[src/rtl/vq_sched_pkg.sv]
// Shared types and default sizes for the vending order queue scheduler.
package vq_sched_pkg;
  localparam int DEPTH_DEF = 10;
  localparam int DW_DEF    = 8;

  typedef enum logic [1:0] {
    RD_IDLE,
    RD_ISSUE,
    RD_WAIT,
    RD_PRESENT
  } rd_state_e;

  typedef enum logic {
    TURN_WR,
    TURN_RD
  } turn_e;
endpackage

[src/rtl/vend_queue_sched_if.sv]
// Station, FIFO and dispenser signals of the scheduler; master is the scheduler side.
interface vend_queue_sched_if
  import vq_sched_pkg::*;
#(
  parameter int NREQ = 4,
  parameter int DW   = DW_DEF,
  parameter int CW   = 4
);
  logic [NREQ-1:0]    req;
  logic [NREQ*DW-1:0] req_data;
  logic [NREQ-1:0]    gnt;
  logic               fifo_wr;
  logic [DW-1:0]      fifo_din;
  logic               fifo_rd;
  logic [DW-1:0]      fifo_dout;
  logic               disp_valid;
  logic [DW-1:0]      disp_data;
  logic               disp_ready;
  logic [CW-1:0]      count;

  modport master (
    input  req, req_data, fifo_dout, disp_ready,
    output gnt, fifo_wr, fifo_din, fifo_rd, disp_valid, disp_data, count
  );

  modport slave (
    output req, req_data, fifo_dout, disp_ready,
    input  gnt, fifo_wr, fifo_din, fifo_rd, disp_valid, disp_data, count
  );
endinterface

[src/rtl/vend_queue_sched_rr_arbiter.sv]
// Combinational round-robin pick: first requester at or after i_ptr, wrapping at NREQ.
module rr_arbiter #(
  parameter  int NREQ = 4,
  localparam int PW   = (NREQ > 1) ? $clog2(NREQ) : 1
) (
  input  logic [NREQ-1:0] i_req,
  input  logic [PW-1:0]   i_ptr,
  output logic [NREQ-1:0] o_gnt,
  output logic            o_vld
);
  logic [PW:0]   w_sum;
  logic [PW-1:0] w_idx;

  always_comb begin
    o_gnt = '0;
    o_vld = 1'b0;
    w_sum = '0;
    w_idx = '0;
    for (int k = 0; k < NREQ; k++) begin
      w_sum = {1'b0, i_ptr} + (PW+1)'(k);
      if (w_sum >= (PW+1)'(NREQ)) w_sum = w_sum - (PW+1)'(NREQ);
      w_idx = w_sum[PW-1:0];
      if (!o_vld && i_req[w_idx]) begin
        o_gnt[w_idx] = 1'b1;
        o_vld        = 1'b1;
      end
    end
  end
endmodule

[src/rtl/vend_queue_sched.sv]
// Round-robin station scheduler and read sequencer for the vending order FIFO.
// Optional VQ_SCHED_WATERMARK_EN throttles station writes at HI_WM entries.
module vend_queue_sched
  import vq_sched_pkg::*;
#(
  parameter int NREQ  = 4,
  parameter int DW    = DW_DEF,
  parameter int DEPTH = DEPTH_DEF,
  parameter int HI_WM = 8
) (
  input logic                clk,
  input logic                rst,
  vend_queue_sched_if.master bus
);
  localparam int PW = (NREQ > 1) ? $clog2(NREQ) : 1;
  localparam int CW = $clog2(DEPTH + 1);
`ifdef VQ_SCHED_WATERMARK_EN
  localparam int WR_LIMIT = (HI_WM < DEPTH) ? HI_WM : DEPTH;
`else
  localparam int WR_LIMIT = DEPTH;
`endif

  if (HI_WM < 1 || HI_WM > DEPTH) begin : g_bad_wm
    $error("vend_queue_sched: HI_WM must lie in 1..DEPTH");
  end

  logic [NREQ-1:0] r_gnt, w_req_m, w_arb_gnt;
  logic            w_arb_vld;
  logic [PW-1:0]   r_ptr, w_gnt_idx, w_ptr_nxt;
  logic [DW-1:0]   r_fifo_din, w_sel_dat, r_disp_data;
  logic            r_fifo_wr;
  logic [CW-1:0]   r_count;
  turn_e           r_turn;
  rd_state_e       r_state, w_state_nxt;
  logic            w_wr_cand, w_rd_cand, w_wr_win, w_rd_win;
  logic            w_fifo_rd, w_disp_valid;

  // A station is still holding req during its own gnt cycle, so mask it out.
  assign w_req_m = bus.req & ~r_gnt;

  rr_arbiter #(.NREQ(NREQ)) u_arb (
    .i_req (w_req_m),
    .i_ptr (r_ptr),
    .o_gnt (w_arb_gnt),
    .o_vld (w_arb_vld)
  );

  always_comb begin
    w_gnt_idx = '0;
    w_sel_dat = '0;
    for (int i = 0; i < NREQ; i++) begin
      if (w_arb_gnt[i]) begin
        w_gnt_idx = PW'(i);
        w_sel_dat = bus.req_data[i*DW +: DW];
      end
    end
  end

  assign w_ptr_nxt = (w_gnt_idx == PW'(NREQ - 1)) ? '0 : w_gnt_idx + 1'b1;
  assign w_wr_cand = w_arb_vld && (r_count < CW'(WR_LIMIT));
  assign w_rd_cand = (r_state == RD_IDLE) && (r_count != '0);
  assign w_wr_win  = w_wr_cand && (!w_rd_cand || r_turn == TURN_WR);
  assign w_rd_win  = w_rd_cand && (!w_wr_cand || r_turn == TURN_RD);

  // count moves on the decision edge so the next decision already sees it.
  always_ff @(posedge clk or posedge rst) begin
    if (rst) begin
      r_gnt      <= '0;
      r_fifo_wr  <= 1'b0;
      r_fifo_din <= '0;
      r_ptr      <= '0;
      r_count    <= '0;
      r_turn     <= TURN_WR;
    end else begin
      r_gnt     <= w_wr_win ? w_arb_gnt : '0;
      r_fifo_wr <= w_wr_win;
      if (w_wr_win) begin
        r_fifo_din <= w_sel_dat;
        r_ptr      <= w_ptr_nxt;
      end
      if (w_wr_win)      r_count <= r_count + 1'b1;
      else if (w_rd_win) r_count <= r_count - 1'b1;
      if (w_wr_cand && w_rd_cand) r_turn <= (r_turn == TURN_WR) ? TURN_RD : TURN_WR;
    end
  end

  always_ff @(posedge clk or posedge rst) begin
    if (rst) r_state <= RD_IDLE;
    else     r_state <= w_state_nxt;
  end

  always_comb begin
    w_state_nxt = r_state;
    case (r_state)
      RD_IDLE:    if (w_rd_win) w_state_nxt = RD_ISSUE;
      RD_ISSUE:   w_state_nxt = RD_WAIT;
      RD_WAIT:    w_state_nxt = RD_PRESENT;
      RD_PRESENT: if (bus.disp_ready) w_state_nxt = RD_IDLE;
      default:    w_state_nxt = RD_IDLE;
    endcase
  end

  always_comb begin
    w_fifo_rd    = (r_state == RD_ISSUE);
    w_disp_valid = (r_state == RD_PRESENT);
  end

  // FIFO presents its read word in the cycle after fifo_rd.
  always_ff @(posedge clk or posedge rst) begin
    if (rst)                    r_disp_data <= '0;
    else if (r_state == RD_WAIT) r_disp_data <= bus.fifo_dout;
  end

  assign bus.gnt        = r_gnt;
  assign bus.fifo_wr    = r_fifo_wr;
  assign bus.fifo_din   = r_fifo_din;
  assign bus.fifo_rd    = w_fifo_rd;
  assign bus.disp_valid = w_disp_valid;
  assign bus.disp_data  = r_disp_data;
  assign bus.count      = r_count;

  a_count_le_depth: assert property (@(posedge clk) disable iff (rst) r_count <= CW'(DEPTH));
endmodule
[src/flat_wrapper.sv]
// flat-port wrapper written by rule: the top's interface ports become plain ports
module vend_queue_sched_flat import vq_sched_pkg::*;
#(
  parameter int NREQ  = 4,
  parameter int DW    = DW_DEF,
  parameter int DEPTH = DEPTH_DEF,
  parameter int HI_WM = 8
)
  (clk, rst, bus_req, bus_req_data, bus_fifo_dout, bus_disp_ready, bus_gnt, bus_fifo_wr, bus_fifo_din, bus_fifo_rd, bus_disp_valid, bus_disp_data, bus_count);
  vend_queue_sched_if #(.NREQ(NREQ), .DW(DW)) bus_i ();
  input logic clk;
  input logic rst;
  input wire logic [$bits(bus_i.req)-1:0] bus_req;
  input wire logic [$bits(bus_i.req_data)-1:0] bus_req_data;
  input wire logic [$bits(bus_i.fifo_dout)-1:0] bus_fifo_dout;
  input wire logic [$bits(bus_i.disp_ready)-1:0] bus_disp_ready;
  output wire logic [$bits(bus_i.gnt)-1:0] bus_gnt;
  output wire logic [$bits(bus_i.fifo_wr)-1:0] bus_fifo_wr;
  output wire logic [$bits(bus_i.fifo_din)-1:0] bus_fifo_din;
  output wire logic [$bits(bus_i.fifo_rd)-1:0] bus_fifo_rd;
  output wire logic [$bits(bus_i.disp_valid)-1:0] bus_disp_valid;
  output wire logic [$bits(bus_i.disp_data)-1:0] bus_disp_data;
  output wire logic [$bits(bus_i.count)-1:0] bus_count;
  assign bus_i.req = bus_req;
  assign bus_i.req_data = bus_req_data;
  assign bus_i.fifo_dout = bus_fifo_dout;
  assign bus_i.disp_ready = bus_disp_ready;
  assign bus_gnt = bus_i.gnt;
  assign bus_fifo_wr = bus_i.fifo_wr;
  assign bus_fifo_din = bus_i.fifo_din;
  assign bus_fifo_rd = bus_i.fifo_rd;
  assign bus_disp_valid = bus_i.disp_valid;
  assign bus_disp_data = bus_i.disp_data;
  assign bus_count = bus_i.count;
  vend_queue_sched #(.NREQ(NREQ), .DW(DW), .DEPTH(DEPTH), .HI_WM(HI_WM)) u_core (.clk(clk), .rst(rst), .bus(bus_i));
endmodule
[config.mk]
export PLATFORM = asap7
export DESIGN_NAME = vend_queue_sched_flat
export DESIGN_NICKNAME = d
export VERILOG_FILES = /design/src/rtl/vq_sched_pkg.sv /design/src/rtl/vend_queue_sched_if.sv /design/src/rtl/vend_queue_sched_rr_arbiter.sv /design/src/rtl/vend_queue_sched.sv /design/src/flat_wrapper.sv
export SDC_FILE = /design/constraint.sdc
export NUM_CORES = 1
export LEC_CHECK = 0
export ABC_AREA = 0
export BUFFER_PORTS_ARGS = -buffer_cell BUFx2_ASAP7_75t_R
export CORE_AREA = 0.5 0.5 8.3 8.5
export CORNER = WC
export DETAILED_ROUTE_END_ITERATION = 7
export DIE_AREA = 0 0 8.8 9
export PLACE_DENSITY = 0.83
export SYNTH_ARGS = -nofsm -noshare
export SYNTH_HDL_FRONTEND = slang
export SYNTH_HIERARCHICAL = 1
export SYNTH_MINIMUM_KEEP_SIZE = 0
export SYNTH_SLANG_ARGS = --single-unit
[constraint.sdc]
# times in ps, capacitances in fF
create_clock -name clk -period 450 [get_ports clk]
set_clock_uncertainty 5 [all_clocks]
set_input_delay 22.5 -clock clk [delete_from_list [all_inputs] [get_ports clk]]
set_output_delay 22.5 -clock clk [all_outputs]
set_load 2 [all_outputs]
==> results of run 1 <==
## power by group through the flow
stage | Sequential [mW] | Combinational (mW) | Clock (mW)
floorplan | 0.125 | 0.248 | 0
global placement | 0.124 | 0.302 | 0
detailed placement | 0.124 | 0.306 | 0
CTS | 0.122 | 0.316 | 0.0366
global route | 0.124 | 0.337 | 0.0388
finish | 0.122 | 0.324 | 0.0364
## area by class of cell
type / count / area (um^2) / area share (%)
clock buffers: 6 / 0.539 / 1.35
clock inverters: 1 / 0.0729 / 0.182
inverters: 42 / 2.01 / 5.02
multi-input cells: 121 / 13.2 / 32.9
flip-flops and latches: 30 / 11.4 / 28.4
well taps: 58 / 1.69 / 4.22
tie cells: 30 / 1.31 / 3.27
repair buffers: 129 / 9.91 / 24.7
## logic make-up (layout without fill, tap and decap cells)
group	after synthesis	after routing	share of synthesized area (%)
and+or+nand+nor	55	55	18.1
adders and majority gates	1	1	0.738
AOI/OAI and AO/OA	62	62	25.6
xor gates and xnor gates	3	3	1.74
DFF	30	30	41.1
buffers and inverters	57	178	12.6
other	1	30	0.158
## Yosys cell counts (8+ instances only)
master / count / area (um^2)
AND2x2_ASAP7_75t_R: 15 / 1.31
BUFx2_ASAP7_75t_R: 8 / 0.583
OR4x1_ASAP7_75t_R: 8 / 0.816
OA21x2_ASAP7_75t_R: 13 / 1.33
DFFASRHQNx1_ASAP7_75t_R: 30 / 11.4
AO21x1_ASAP7_75t_R: 11 / 0.962
OA211x2_ASAP7_75t_R: 14 / 1.63
AND3x1_ASAP7_75t_R: 19 / 1.66
INVx1_ASAP7_75t_R: 41 / 1.79
## path summary, 6_finish.rpt
| path | startpoint | to | slack [ps] | cells after the start |
|---|---|---|---|---|
| min in group asynchronous | rst | u_core/bus.disp_data[4] | 9 | 3 |
| max reg2reg | u_core/bus.gnt[0] | u_core/bus.count[2] | -9 | 9 |
| min | bus_req_data[12] | u_core/bus.fifo_din[4] | 6 | 4 |
| min reg2reg | u_core/bus.fifo_din[4] | u_core/bus.fifo_din[4] | 78 | 1 |
| max | u_core/bus.gnt[0] | u_core/bus.count[2] | -9 | 9 |
| max in group asynchronous | rst | u_core/bus.fifo_din[0] | 377 | 3 |
## sequential cells by signal, indices dropped and copies added (netlist names)
register and count:
u_core/bus.gnt 4, u_core/bus.count 4, u_core/bus.disp_data 8, u_core/r_state 2, u_core/bus.fifo_din 8, u_core/bus.fifo_wr 1
u_core/r_ptr 2, u_core/r_turn 1
## worst reg2reg max path, stage delays in order (launching register included)
cell and delay, ps:
DFFASRHQNx1_ASAP7_75t_R 104, AND2x4_ASAP7_75t_R 41, OR4x1_ASAP7_75t_R 68, AND2x4_ASAP7_75t_R 38, NAND2x2_ASAP7_75t_R 18, FAx1_ASAP7_75t_R 32
INVx1_ASAP7_75t_R 22, AND2x2_ASAP7_75t_R 31, AO32x1_ASAP7_75t_R 38, XNOR2x2_ASAP7_75t_R 35
## per-layer routing
| layer | vias to the layer above | part of all wire (%) | routed length, um |
|---|---|---|---|
| M2 | 1347 | 32 | 211 |
| M6 | 0 | 0 | 0 |
| M5 | 0 | 4.1 | 27 |
| M7 | - | 0 | 0 |
| M1 | 969 | - | - |
| M3 | 197 | 53 | 349 |
| M4 | 53 | 11 | 74 |
## timing repair
item                       in CTS  in global routing
gates resized for setup         1                 10
pin swaps                       3                  5
setup endpoints to repair       6                 10
hold buffers                   22                  1
hold endpoints to repair       41                  1
setup buffers                   5                  2
==> summary.md, run 1 <==
| Metric | Value |
|---|---|
| CTS tree | `done` |
| Effective utilization at floorplan | `45.8%` |
| GR peak layer | `M3` |
| Kind of launch point of the worst setup path | `register` |
| Core region area | `60.5 um^2` |
| Most used cells in the layout excluding fill and tap cells | `123 x BUFx2_ASAP7_75t_R, 36 x INVx1_ASAP7_75t_R, 30 x DFFASRHQNx1_ASAP7_75t_R, 30 x TIEHIx1_ASAP7_75t_R, 19 x AND3x1_ASAP7_75t_R` |
| Sort of element at the end of the critical path | `register` |
| Final setup TNS | `-14.5 ps` |
| Clock latency reported for the late side of the worst-skew pair | `76 ps` |
| Cells after DPL | `380` |
| Syn. warnings | `34` |
| Seq pwr share | `25.3%` |
| Number of optimization iterations in the first detailed-route pass | `3` |
| Ordered list of cells on the worst path | `AND2x4, OR4x1, AND2x4, NAND2x2, FAx1, INVx1, AND2x2, AO32x1, XNOR2x2` |
| Most frequent standard cell in the layout excluding fill and tap cells | `BUFx2_ASAP7_75t_R` |
| Vias in the first global route | `2,463` |
| Flops & latches, synth | `30` |
| Number of cells produced by synthesis | `209` |
| Outcome | `finished, violations left` |
| CTS clk-pin slew, worst paths | `43 ps` |
| Max-cap check violation count | `0` |
| Summed instance area of the synthesized netlist | `27.7 um^2` |
| Slew of the pin with the lowest slew margin | `203 ps` |
| Count of buffer and inverter cells on the critical path | `1` |
| Via count normalized by instance count | `6.15` |
| Crit Path Category | `register to register` |
| Most numerous cell on the critical path | `AND2x4_ASAP7_75t_R` |
| Post-detailed-placement cell area | `37.0 um^2` |
| M4 layer usage reported by global route | `3.71%` |
| Total overflow reported by the global router | `0` |
| GR M3 Demand/Resource | `24.0%` |
| Worst slew margin | `36.4%` |
| Net switching power | `0.189 mW` |
| Layout overhead on the synthesized area | `44.9%` |
| DR vias | `2,566` |
| Final cycle utilization of the critical path | `102%` |
| Failing checks | `negative setup slack` |
| Pin count of the biggest net entering global routing | `31` |
| Non-filler instance count after layout | `417` |
| Total Routed Length | `664 um` |
| Die height | `9 um` |
| H-tree lvl count | `2` |
| Mapped Avg Cell Area | `0.132 um^2` |
| CTS Root Cell | `BUFx2_ASAP7_75t_R` |
| Crit path setup slack, layout | `-8.93 ps` |
| Arrival time at the worst endpoint | `502 ps` |
| Iteration-0 DRC count of the detailed router | `58` |
| Total power consumption of the routed design | `0.483 mW` |
| M2 Use GR | `21.6%` |
| Internal power | `0.294 mW` |
| Routability-driven placement congestion ratio | `0.537` |
| Cell Pwr Density | `12,100 nW/um^2` |
| Fmax | `2180 MHz` |
| Switch share | `39.1%` |
| Part of the power in combinational logic | `67.1%` |
| First-pass GRT wire length | `1060 um` |
| Count of final hold-check violations | `0` |
| Number of top-level pins | `74` |
| Port Buf Inserts | `73` |
| Post-route cell area | `40.1 um^2` |
| Leak pwr | `409 nW` |
| Slowest CP cell | `DFFASRHQNx1_ASAP7_75t_R` |
| DR WL/cell | `1.59 um` |
| Count of fill cells added during filler insertion | `315` |
| Crit path max fanout | `4` |
| Part of the Yosys area used for sequential elements | `41.1%` |
| Finish-stage setup viols | `3` |
| Number of standard-cell rows in the floorplan | `29` |
| Count of nets left with antenna violations after detail routing | `0` |
| Period minus WS final | `459 ps` |
| Die outline area | `79.2 um^2` |
| Share of cells above drive strength 1 | `54.9%` |
| Net count reported at finish | `407` |
| Clk network pwr share | `7.5%` |
| Hold Worst Slack | `5.80 ps` |
| Post-synthesis cell type count | `32` |
| Count of inserted antenna diode cells | `0` |
| Required time of the critical path | `493 ps` |
| Total CTS buffers | `5` |
| Drt drc | `0` |
| Maximum buffer depth of the clock tree | `2` |
| Unrepaired setup endpoints after global routing | `true` |
| Clock Sink Count | `30` |
| Slowest stage delay, CP | `104 ps` |
| Share of synthesized flip-flops with an asynchronous set or reset | `100%` |
| Layout Utilization | `66.3%` |
| Largest vdd supply drop | `2910 uV` |
| Total routing usage reported by global routing | `10.8%` |
| Pre-CTS setup slack | `-2.77 ps` |
| Top Family by Delay on Critical Path | `simple AND/OR/NAND/NOR gates` |
| Post-synth top flop | `DFFASRHQNx1_ASAP7_75t_R` |
| HP Class | `input pin to register` |
| Die X-Extent | `8.80 um` |
| Final Slew Violations | `0` |
| Placed wire-length estimate after detailed placement | `493 um` |
No activity file was read; power rests on OpenSTA's default activity.
==> inputs of run 2 (changes only) <==
--- a/config.mk
+++ b/config.mk
@@ -12,6 +12,7 @@
 export DETAILED_ROUTE_END_ITERATION = 7
 export DIE_AREA = 0 0 8.8 9
 export PLACE_DENSITY = 0.83
+export RECOVER_POWER = 50
 export SYNTH_ARGS = -nofsm -noshare
 export SYNTH_HDL_FRONTEND = slang
 export SYNTH_HIERARCHICAL = 1
==> run 2 against run 1 <==
  * The run ends with max-slew violations, negative setup slack unresolved
  * Global-route usage stayed put
  * Worst setup slack stayed put
  * Power hardly changed
  * Clock power hardly changed
  * Via count stayed put
  * Fmax stayed put
  * Combinational power hardly changed
  * Non-clock buffer count stayed put
  * Clock-buffer cell count stayed put
  * Sequential share of layout area hardly changed
  * Worst hold slack stayed put
==> summary.md, run 2 (same netlist as run 1, synthesis figures left out) <==
| Metric | Value |
|---|---|
| CTS clk-pin slew, worst paths | `43 ps (about the same)` |
| DR WL/cell | `1.59 um (unchanged)` |
| Hold Worst Slack | `5.80 ps (unchanged)` |
| Fmax | `2180 MHz (unchanged)` |
| Port Buf Inserts | `73 (unchanged)` |
| HP Class | `input pin to register` |
| First-pass GRT wire length | `1060 um (unchanged)` |
| M4 wire len | `74 um (unchanged)` |
| Number of optimization iterations in the first detailed-route pass | `3 (unchanged)` |
| DR vias | `2,566 (unchanged)` |
| Count of nets left with antenna violations after detail routing | `0 (unchanged)` |
| Share of cells above drive strength 1 | `54.6% (-0.28 points)` |
| Clk network pwr share | `7.5% (about the same)` |
| Register area | `11.4 um^2 (unchanged)` |
| Wire length on M2 | `211 um (unchanged)` |
| Die outline area | `79.2 um^2 (unchanged)` |
| Footprint of the multi-input gates | `13.2 um^2 (unchanged)` |
| Outcome | `finished, violations left` |
| Pin count of the biggest net entering global routing | `31 (unchanged)` |
| H-tree lvl count | `2 (unchanged)` |
| Max-cap check violation count | `0 (unchanged)` |
| Required time of the critical path | `493 ps (about the same)` |
| CTS Root Cell | `BUFx2_ASAP7_75t_R` |
| Non-filler instance count after layout | `417 (unchanged)` |
| Routability-driven placement congestion ratio | `0.537 (unchanged)` |
| Most frequent standard cell in the layout excluding fill and tap cells | `BUFx2_ASAP7_75t_R` |
| Layout overhead on the synthesized area | `44.8% (about the same)` |
| Crit Path Category | `register to register` |
| Total overflow reported by the global router | `0 (unchanged)` |
| Sort of element at the end of the critical path | `register` |
| Highest layer used for signal routing | `M5` |
| Total routing usage reported by global routing | `10.8% (unchanged)` |
| Effective utilization at floorplan | `45.8% (unchanged)` |
| Cells after DPL | `380 (unchanged)` |
| Number of top-level pins | `74 (unchanged)` |
| Via count normalized by instance count | `6.15 (unchanged)` |
| Worst slew margin | `-24.1% (-60 points)` |
| Die X-Extent | `8.80 um (unchanged)` |
| Total Routed Length | `664 um (unchanged)` |
| Hold Path Stages | `4 (unchanged)` |
| Count of final hold-check violations | `0 (unchanged)` |
| Period minus WS final | `459 ps (unchanged)` |
| Leak pwr | `409 nW (about the same)` |
| Worst Reg2Reg Path Length in Cells | `9 (unchanged)` |
| Part of the power in combinational logic | `67.1% (about the same)` |
| Final cycle utilization of the critical path | `102% (unchanged)` |
| Core region area | `60.5 um^2 (unchanged)` |
| Count of inserted antenna diode cells | `0 (unchanged)` |
| Iteration-0 DRC count of the detailed router | `58 (unchanged)` |
| Seq pwr share | `25.4% (about the same)` |
| Cell Pwr Density | `12,100 nW/um^2 (about the same)` |
| Drt drc | `0 (unchanged)` |
| Net count reported at finish | `407 (unchanged)` |
| CTS tree | `done` |
| Finish-stage setup viols | `3 (unchanged)` |
| Maximum buffer depth of the clock tree | `2 (unchanged)` |
| Crit path setup slack, layout | `-8.93 ps (unchanged)` |
| Clock Sink Count | `30 (unchanged)` |
| Clock latency reported for the late side of the worst-skew pair | `76 ps (about the same)` |
| Number of standard-cell rows in the floorplan | `29 (unchanged)` |
| Vias in the first global route | `2,463 (unchanged)` |
| Layout Utilization | `66.3% (about the same)` |
| Failing checks | `max-slew violations, negative setup slack` |
| Switch share | `39.1% (about the same)` |
| Final Slew Violations | `31 (+31)` |
| Crit path max fanout | `4 (unchanged)` |
| Total CTS buffers | `5 (unchanged)` |
| Net switching power | `0.189 mW (about the same)` |
| Placed wire-length estimate after detailed placement | `493 um (unchanged)` |
| Internal power | `0.294 mW (about the same)` |
| Largest vdd supply drop | `2910 uV (about the same)` |
| Total M3 wirelength after detailed routing | `349 um (unchanged)` |
| Count of fill cells added during filler insertion | `316 (+0.32%)` |
| Most used cells in the layout excluding fill and tap cells | `123 x BUFx2_ASAP7_75t_R, 37 x INVx1_ASAP7_75t_R, 30 x DFFASRHQNx1_ASAP7_75t_R, 30 x TIEHIx1_ASAP7_75t_R, 19 x AND3x1_ASAP7_75t_R` |
| Unrepaired setup endpoints after global routing | `true` |
| Slew of the pin with the lowest slew margin | `397 ps (+194 ps)` |
| Pre-CTS setup slack | `-2.77 ps (unchanged)` |
| Arrival time at the worst endpoint | `502 ps (about the same)` |
| Kind of launch point of the worst setup path | `register` |
| Die height | `9 um (unchanged)` |
-- run 2: changes by cell type in the layout (fill, tap and decap cells not counted) --
cell / previous run / this run
INVx1_ASAP7_75t_R: 36 / 37
INVx2_ASAP7_75t_R: 5 / 4
-- run 2: through the flow --
step / area [um^2] / power (mW) / setup TNS (ps)
2_1_floorplan: 29.6 / 0.373 / -36.3
3_3_place_gp: 37.0 / 0.426 / 0
3_5_place_dp: 37.0 / 0.430 / -3.40
4_1_cts: 39.6 / 0.475 / -5.88
5_1_grt: 40.1 / 0.500 / -32.5
6_report: 40.1 / 0.483 / -14.5
-- run 2: what timing repair did --
| item | 4_1_cts | 5_1_grt |
|---|---|---|
| resized for setup | 1 | 10 |
| hold buffers | 22 | 1 |
| setup buffers | 5 | 2 |
| endpoints found under the setup margin | 6 | 10 |
| pin swaps | 3 | 5 |
| endpoints found under the hold margin | 41 | 1 |
-- run 2: area by class of cell --
class	instances	area share, %
flip-flops and latches	30	28.4
repair buffers	129	24.7
inverters	42	4.98
well taps	58	4.22
tie cells	30	3.27
clock buffers	6	1.35
clock inverters	1	0.182
multi-input cells	121	32.9
-- run 2: per-layer routing --
layer  GRT usage, %  vias up
M4             3.71       53
M2             21.6     1347
M6                0        0
M1                -      969
M3             24.0      197
M5             2.75        0
M7                0        -
-- run 2: final timing paths --
check | startpoint | endpoint | slack [ps]
max reg2reg | u_core/bus.gnt[0] | u_core/bus.count[2] | -9
max in group asynchronous | rst | u_core/bus.fifo_din[0] | 294
min reg2reg | u_core/bus.fifo_din[4] | u_core/bus.fifo_din[4] | 78
min | bus_req_data[12] | u_core/bus.fifo_din[4] | 6
max | u_core/bus.gnt[0] | u_core/bus.count[2] | -9
min in group asynchronous | rst | u_core/bus.disp_data[4] | 69
-- run 2: worst max-delay path, cell delays in order (launching register included) --
cell	delay (ps)
DFFASRHQNx1_ASAP7_75t_R	104
AND2x4_ASAP7_75t_R	41
OR4x1_ASAP7_75t_R	68
AND2x4_ASAP7_75t_R	38
NAND2x2_ASAP7_75t_R	18
FAx1_ASAP7_75t_R	32
INVx1_ASAP7_75t_R	22
AND2x2_ASAP7_75t_R	31
AO32x1_ASAP7_75t_R	38
XNOR2x2_ASAP7_75t_R	35
-- run 2: power by group through the flow --
stage	sequential, mW	combinational (mW)	clock, mW
floorplan	0.125	0.248	0
detailed placement	0.124	0.306	0
global route	0.124	0.337	0.0388
global placement	0.124	0.302	0
CTS	0.122	0.316	0.0366
finish	0.123	0.324	0.0364
==> inputs of run 3 (changes only) <==
--- a/config.mk
+++ b/config.mk
@@ -7,10 +7,13 @@
 export LEC_CHECK = 0
 export ABC_AREA = 0
 export BUFFER_PORTS_ARGS = -buffer_cell BUFx2_ASAP7_75t_R
-export CORE_AREA = 0.5 0.5 8.3 8.5
+export CELL_PAD_IN_SITES_DETAIL_PLACEMENT = 0
+export CELL_PAD_IN_SITES_GLOBAL_PLACEMENT = 2
+export CORE_AREA = 0.5 0.5 10.4 10.6
 export CORNER = WC
 export DETAILED_ROUTE_END_ITERATION = 7
-export DIE_AREA = 0 0 8.8 9
+export DIE_AREA = 0 0 10.9 11.1
+export MAX_ROUTING_LAYER = M5
 export PLACE_DENSITY = 0.83
 export RECOVER_POWER = 50
 export SYNTH_ARGS = -nofsm -noshare
==> run 3 against run 2 <==
  * The run still ends with max-slew violations, negative setup slack unresolved
  * Register-to-register slack better by 8 ps
  * Cell area increased by 0.11%
  * Via count fell by 2.8%
  * Flip-flop and latch count stayed put
  * Sequential share of layout area barely moved
  * Combinational power is 2% lower
  * Critical path depth stayed put
  * Clock-buffer cell count grew 1
  * Utilization decreased by 25 points
  * Worst setup slack improved by 7.7 ps
  * Sequential power hardly changed
  * Largest cell class unchanged
==> summary.md, run 3 (same netlist as run 1, synthesis figures left out) <==
| Metric | Value |
|---|---|
| Period minus WS final | `451 ps (-7.73 ps)` |
| Iteration-0 DRC count of the detailed router | `67 (+16%)` |
| Slowest CP cell | `DFFASRHQNx1_ASAP7_75t_R` |
| Most used cells in the layout excluding fill and tap cells | `125 x BUFx2_ASAP7_75t_R, 38 x INVx1_ASAP7_75t_R, 30 x DFFASRHQNx1_ASAP7_75t_R, 30 x TIEHIx1_ASAP7_75t_R, 19 x AND3x1_ASAP7_75t_R` |
| Leak pwr | `397 nW (-2.9%)` |
| Arrival time at the worst endpoint | `495 ps (-7 ps)` |
| Final cycle utilization of the critical path | `100% (-1.7 points)` |
| Seq pwr share | `25.8% (+0.4 points)` |
| Kind of launch point of the worst setup path | `register` |
| Die X-Extent | `10.9 um (+24%)` |
| Crit Path Category | `register to register` |
| Core region area | `98.2 um^2 (+62%)` |
| Worst slew margin | `-25.9% (-1.8 points)` |
| First-pass GRT wire length | `1100 um (+4.4%)` |
| Clock latency reported for the late side of the worst-skew pair | `75 ps (about the same)` |
| Clock Sink Count | `30 (unchanged)` |
| Sort of element at the end of the critical path | `register` |
| Start of the worst register-to-register path | `u_core/bus.gnt[0]` |
| Slowest stage delay, CP | `104 ps (about the same)` |
| Via count normalized by instance count | `5.79 (-5.9%)` |
| Total overflow reported by the global router | `0 (unchanged)` |
| Net switching power | `0.187 mW (-1.3%)` |
| CTS Root Cell | `BUFx2_ASAP7_75t_R` |
| Post-route cell area | `40.1 um^2 (+0.11%)` |
| Count of final hold-check violations | `0 (unchanged)` |
| Most numerous cell on the critical path | `AND2x4_ASAP7_75t_R` |
| Number of top-level pins | `74 (unchanged)` |
| Final Slew Violations | `31 (unchanged)` |
| Hold Path Stages | `4 (unchanged)` |
| Ordered list of cells on the worst path | `AND2x4, OR4x1, AND2x4, NAND2x2, FAx1, INVx1, AND2x2, AO32x1, XNOR2x2` |
| Unrepaired setup endpoints after global routing | `true` |
| Die height | `11.1 um (+23%)` |
| Clk network pwr share | `7.2% (-0.3 points)` |
| Drt drc | `0 (unchanged)` |
| Net count reported at finish | `404 (-0.74%)` |
| Vias in the first global route | `2,396 (-2.7%)` |
| CTS clk-pin slew, worst paths | `42 ps (about the same)` |
| Crit path max fanout | `3 (-1)` |
| Worst Reg2Reg Path Length in Cells | `9 (unchanged)` |
| Layout Utilization | `40.9% (-25 points)` |
| Slew of the pin with the lowest slew margin | `403 ps (+5.80 ps)` |
| Top Family by Delay on Critical Path | `simple AND/OR/NAND/NOR gates` |
| Hold path endpoint | `u_core/bus.fifo_din[4]` |
| Worst Hold Launch | `bus_req_data[20]` |
| Cell Pwr Density | `11,800 nW/um^2 (-2.0%)` |
| Crit path setup slack, layout | `-1.21 ps (+7.73 ps)` |
| Maximum buffer depth of the clock tree | `2 (unchanged)` |
| Die outline area | `121 um^2 (+53%)` |
| Outcome | `finished, violations left` |
| Max-cap check violation count | `0 (unchanged)` |
| Total CTS buffers | `5 (unchanged)` |
| Most frequent standard cell in the layout excluding fill and tap cells | `BUFx2_ASAP7_75t_R` |
| Reg2reg setup slack | `-1 ps (+8 ps)` |
| Number of optimization iterations in the first detailed-route pass | `4 (+1)` |
| Finish-stage setup viols | `1 (-2)` |
| Part of the power in combinational logic | `67.1% (about the same)` |
| Final setup TNS | `-1.21 ps (+13.3 ps)` |
| Number of standard-cell rows in the floorplan | `37 (+28%)` |
| Internal power | `0.287 mW (-2.3%)` |
| Effective utilization at floorplan | `28.2% (-18 points)` |
| Placed wire-length estimate after detailed placement | `508 um (+2.9%)` |
| Critical register-to-register path endpoint | `u_core/bus.count[2]` |
| Total Routed Length | `692 um (+4.2%)` |
| Share of cells above drive strength 1 | `54.1% (-0.53 points)` |
| Count of buffer and inverter cells on the critical path | `1 (unchanged)` |
| Fmax | `2220 MHz (+1.7%)` |
| Count of nets left with antenna violations after detail routing | `0 (unchanged)` |
| Largest vdd supply drop | `2520 uV (-13%)` |
| Pin count of the biggest net entering global routing | `31 (unchanged)` |
| Switch share | `39.3% (+0.24 points)` |
| HP Class | `input pin to register` |
| CTS tree | `done` |
| Routability-driven placement congestion ratio | `0.519 (-3.4%)` |
| Total routing usage reported by global routing | `9.23% (-1.5 points)` |
| Port Buf Inserts | `73 (unchanged)` |
| DR WL/cell | `1.61 um (+0.83%)` |
| Failing checks | `max-slew violations, negative setup slack` |
| Total power consumption of the routed design | `0.474 mW (-1.9%)` |
| Post-detailed-placement cell area | `37.5 um^2 (+1.3%)` |
| Layout overhead on the synthesized area | `45.0%` |
| DR vias | `2,495 (-2.8%)` |
| Required time of the critical path | `494 ps (about the same)` |
| H-tree lvl count | `2 (unchanged)` |
| Count of inserted antenna diode cells | `0 (unchanged)` |
| Hold Worst Slack | `2.75 ps (-3.05 ps)` |
==> run 3: timing repair <==
item / 4_1_cts / 5_1_grt
hold buffers: 21 / 1
gates resized for setup: 2 / 6
setup buffers: 1 / 3
pin swaps: 2 / 13
endpoints found under the setup margin: 8 / 11
hold endpoints to repair: 41 / 1
==> run 3: worst min-delay path, cell delays in order <==
cell and delay, ps:
BUFx2_ASAP7_75t_R 23, INVx1_ASAP7_75t_R 10, AO221x1_ASAP7_75t_R 38, AOI22x1_ASAP7_75t_R 15
==> run 3: power by group through the flow <==
stage | logic (mW) | clock network (mW) | registers [mW]
after detailed placement | 0.307 | 0 | 0.124
final | 0.318 | 0.0340 | 0.122
after floorplan | 0.248 | 0 | 0.125
after global placement | 0.305 | 0 | 0.124
after CTS | 0.312 | 0.0350 | 0.122
after global routing | 0.334 | 0.0372 | 0.124
==> run 3: layout make-up <==
class	instances	area [um^2]
Clock inverter	1	0.0729
Timing Repair Buffer	126	9.54
Clock buffer	7	0.510
Sequential cell	30	11.4
Inverter	42	1.98
Tap cell	74	2.16
Multi-Input combinational cell	121	13.2
Fill cell	555	58.1
Tie cell	30	1.31
==> run 3: stage by stage <==
stage                     setup WS, ps  cells
final                            -1.21    431
after CTS                        0.651    427
after global placement            3.72    397
after global routing             -11.2    431
after detailed placement        -0.716    397
after floorplan                  -30.7    238
==> run 3: layer usage <==
layer	up-vias	wire, um	global-route usage [%]
M5	0	44	3.23
M2	1312	263	16.4
M4	55	55	1.84
M6	0	0	-
M3	164	329	13.4
M1	964	-	-
M7	-	0	-
==> run 3: worst max path at each step <==
stage / from / end / slack [ps] / depth (start not counted)
finish: u_core/bus.gnt[0] / u_core/bus.count[2] / -1 / 9
CTS: u_core/bus.gnt[3] / u_core/bus.count[2] / 0.7 / 9
global placement: u_core/r_ptr[1] / u_core/bus.fifo_din[7] / 4 / 8
detailed placement: u_core/r_ptr[0] / u_core/bus.fifo_din[5] / -0.7 / 8
global route: u_core/bus.gnt[2] / u_core/bus.count[2] / -11 / 9
floorplan: u_core/bus.gnt[2] / u_core/bus.count[2] / -31 / 10
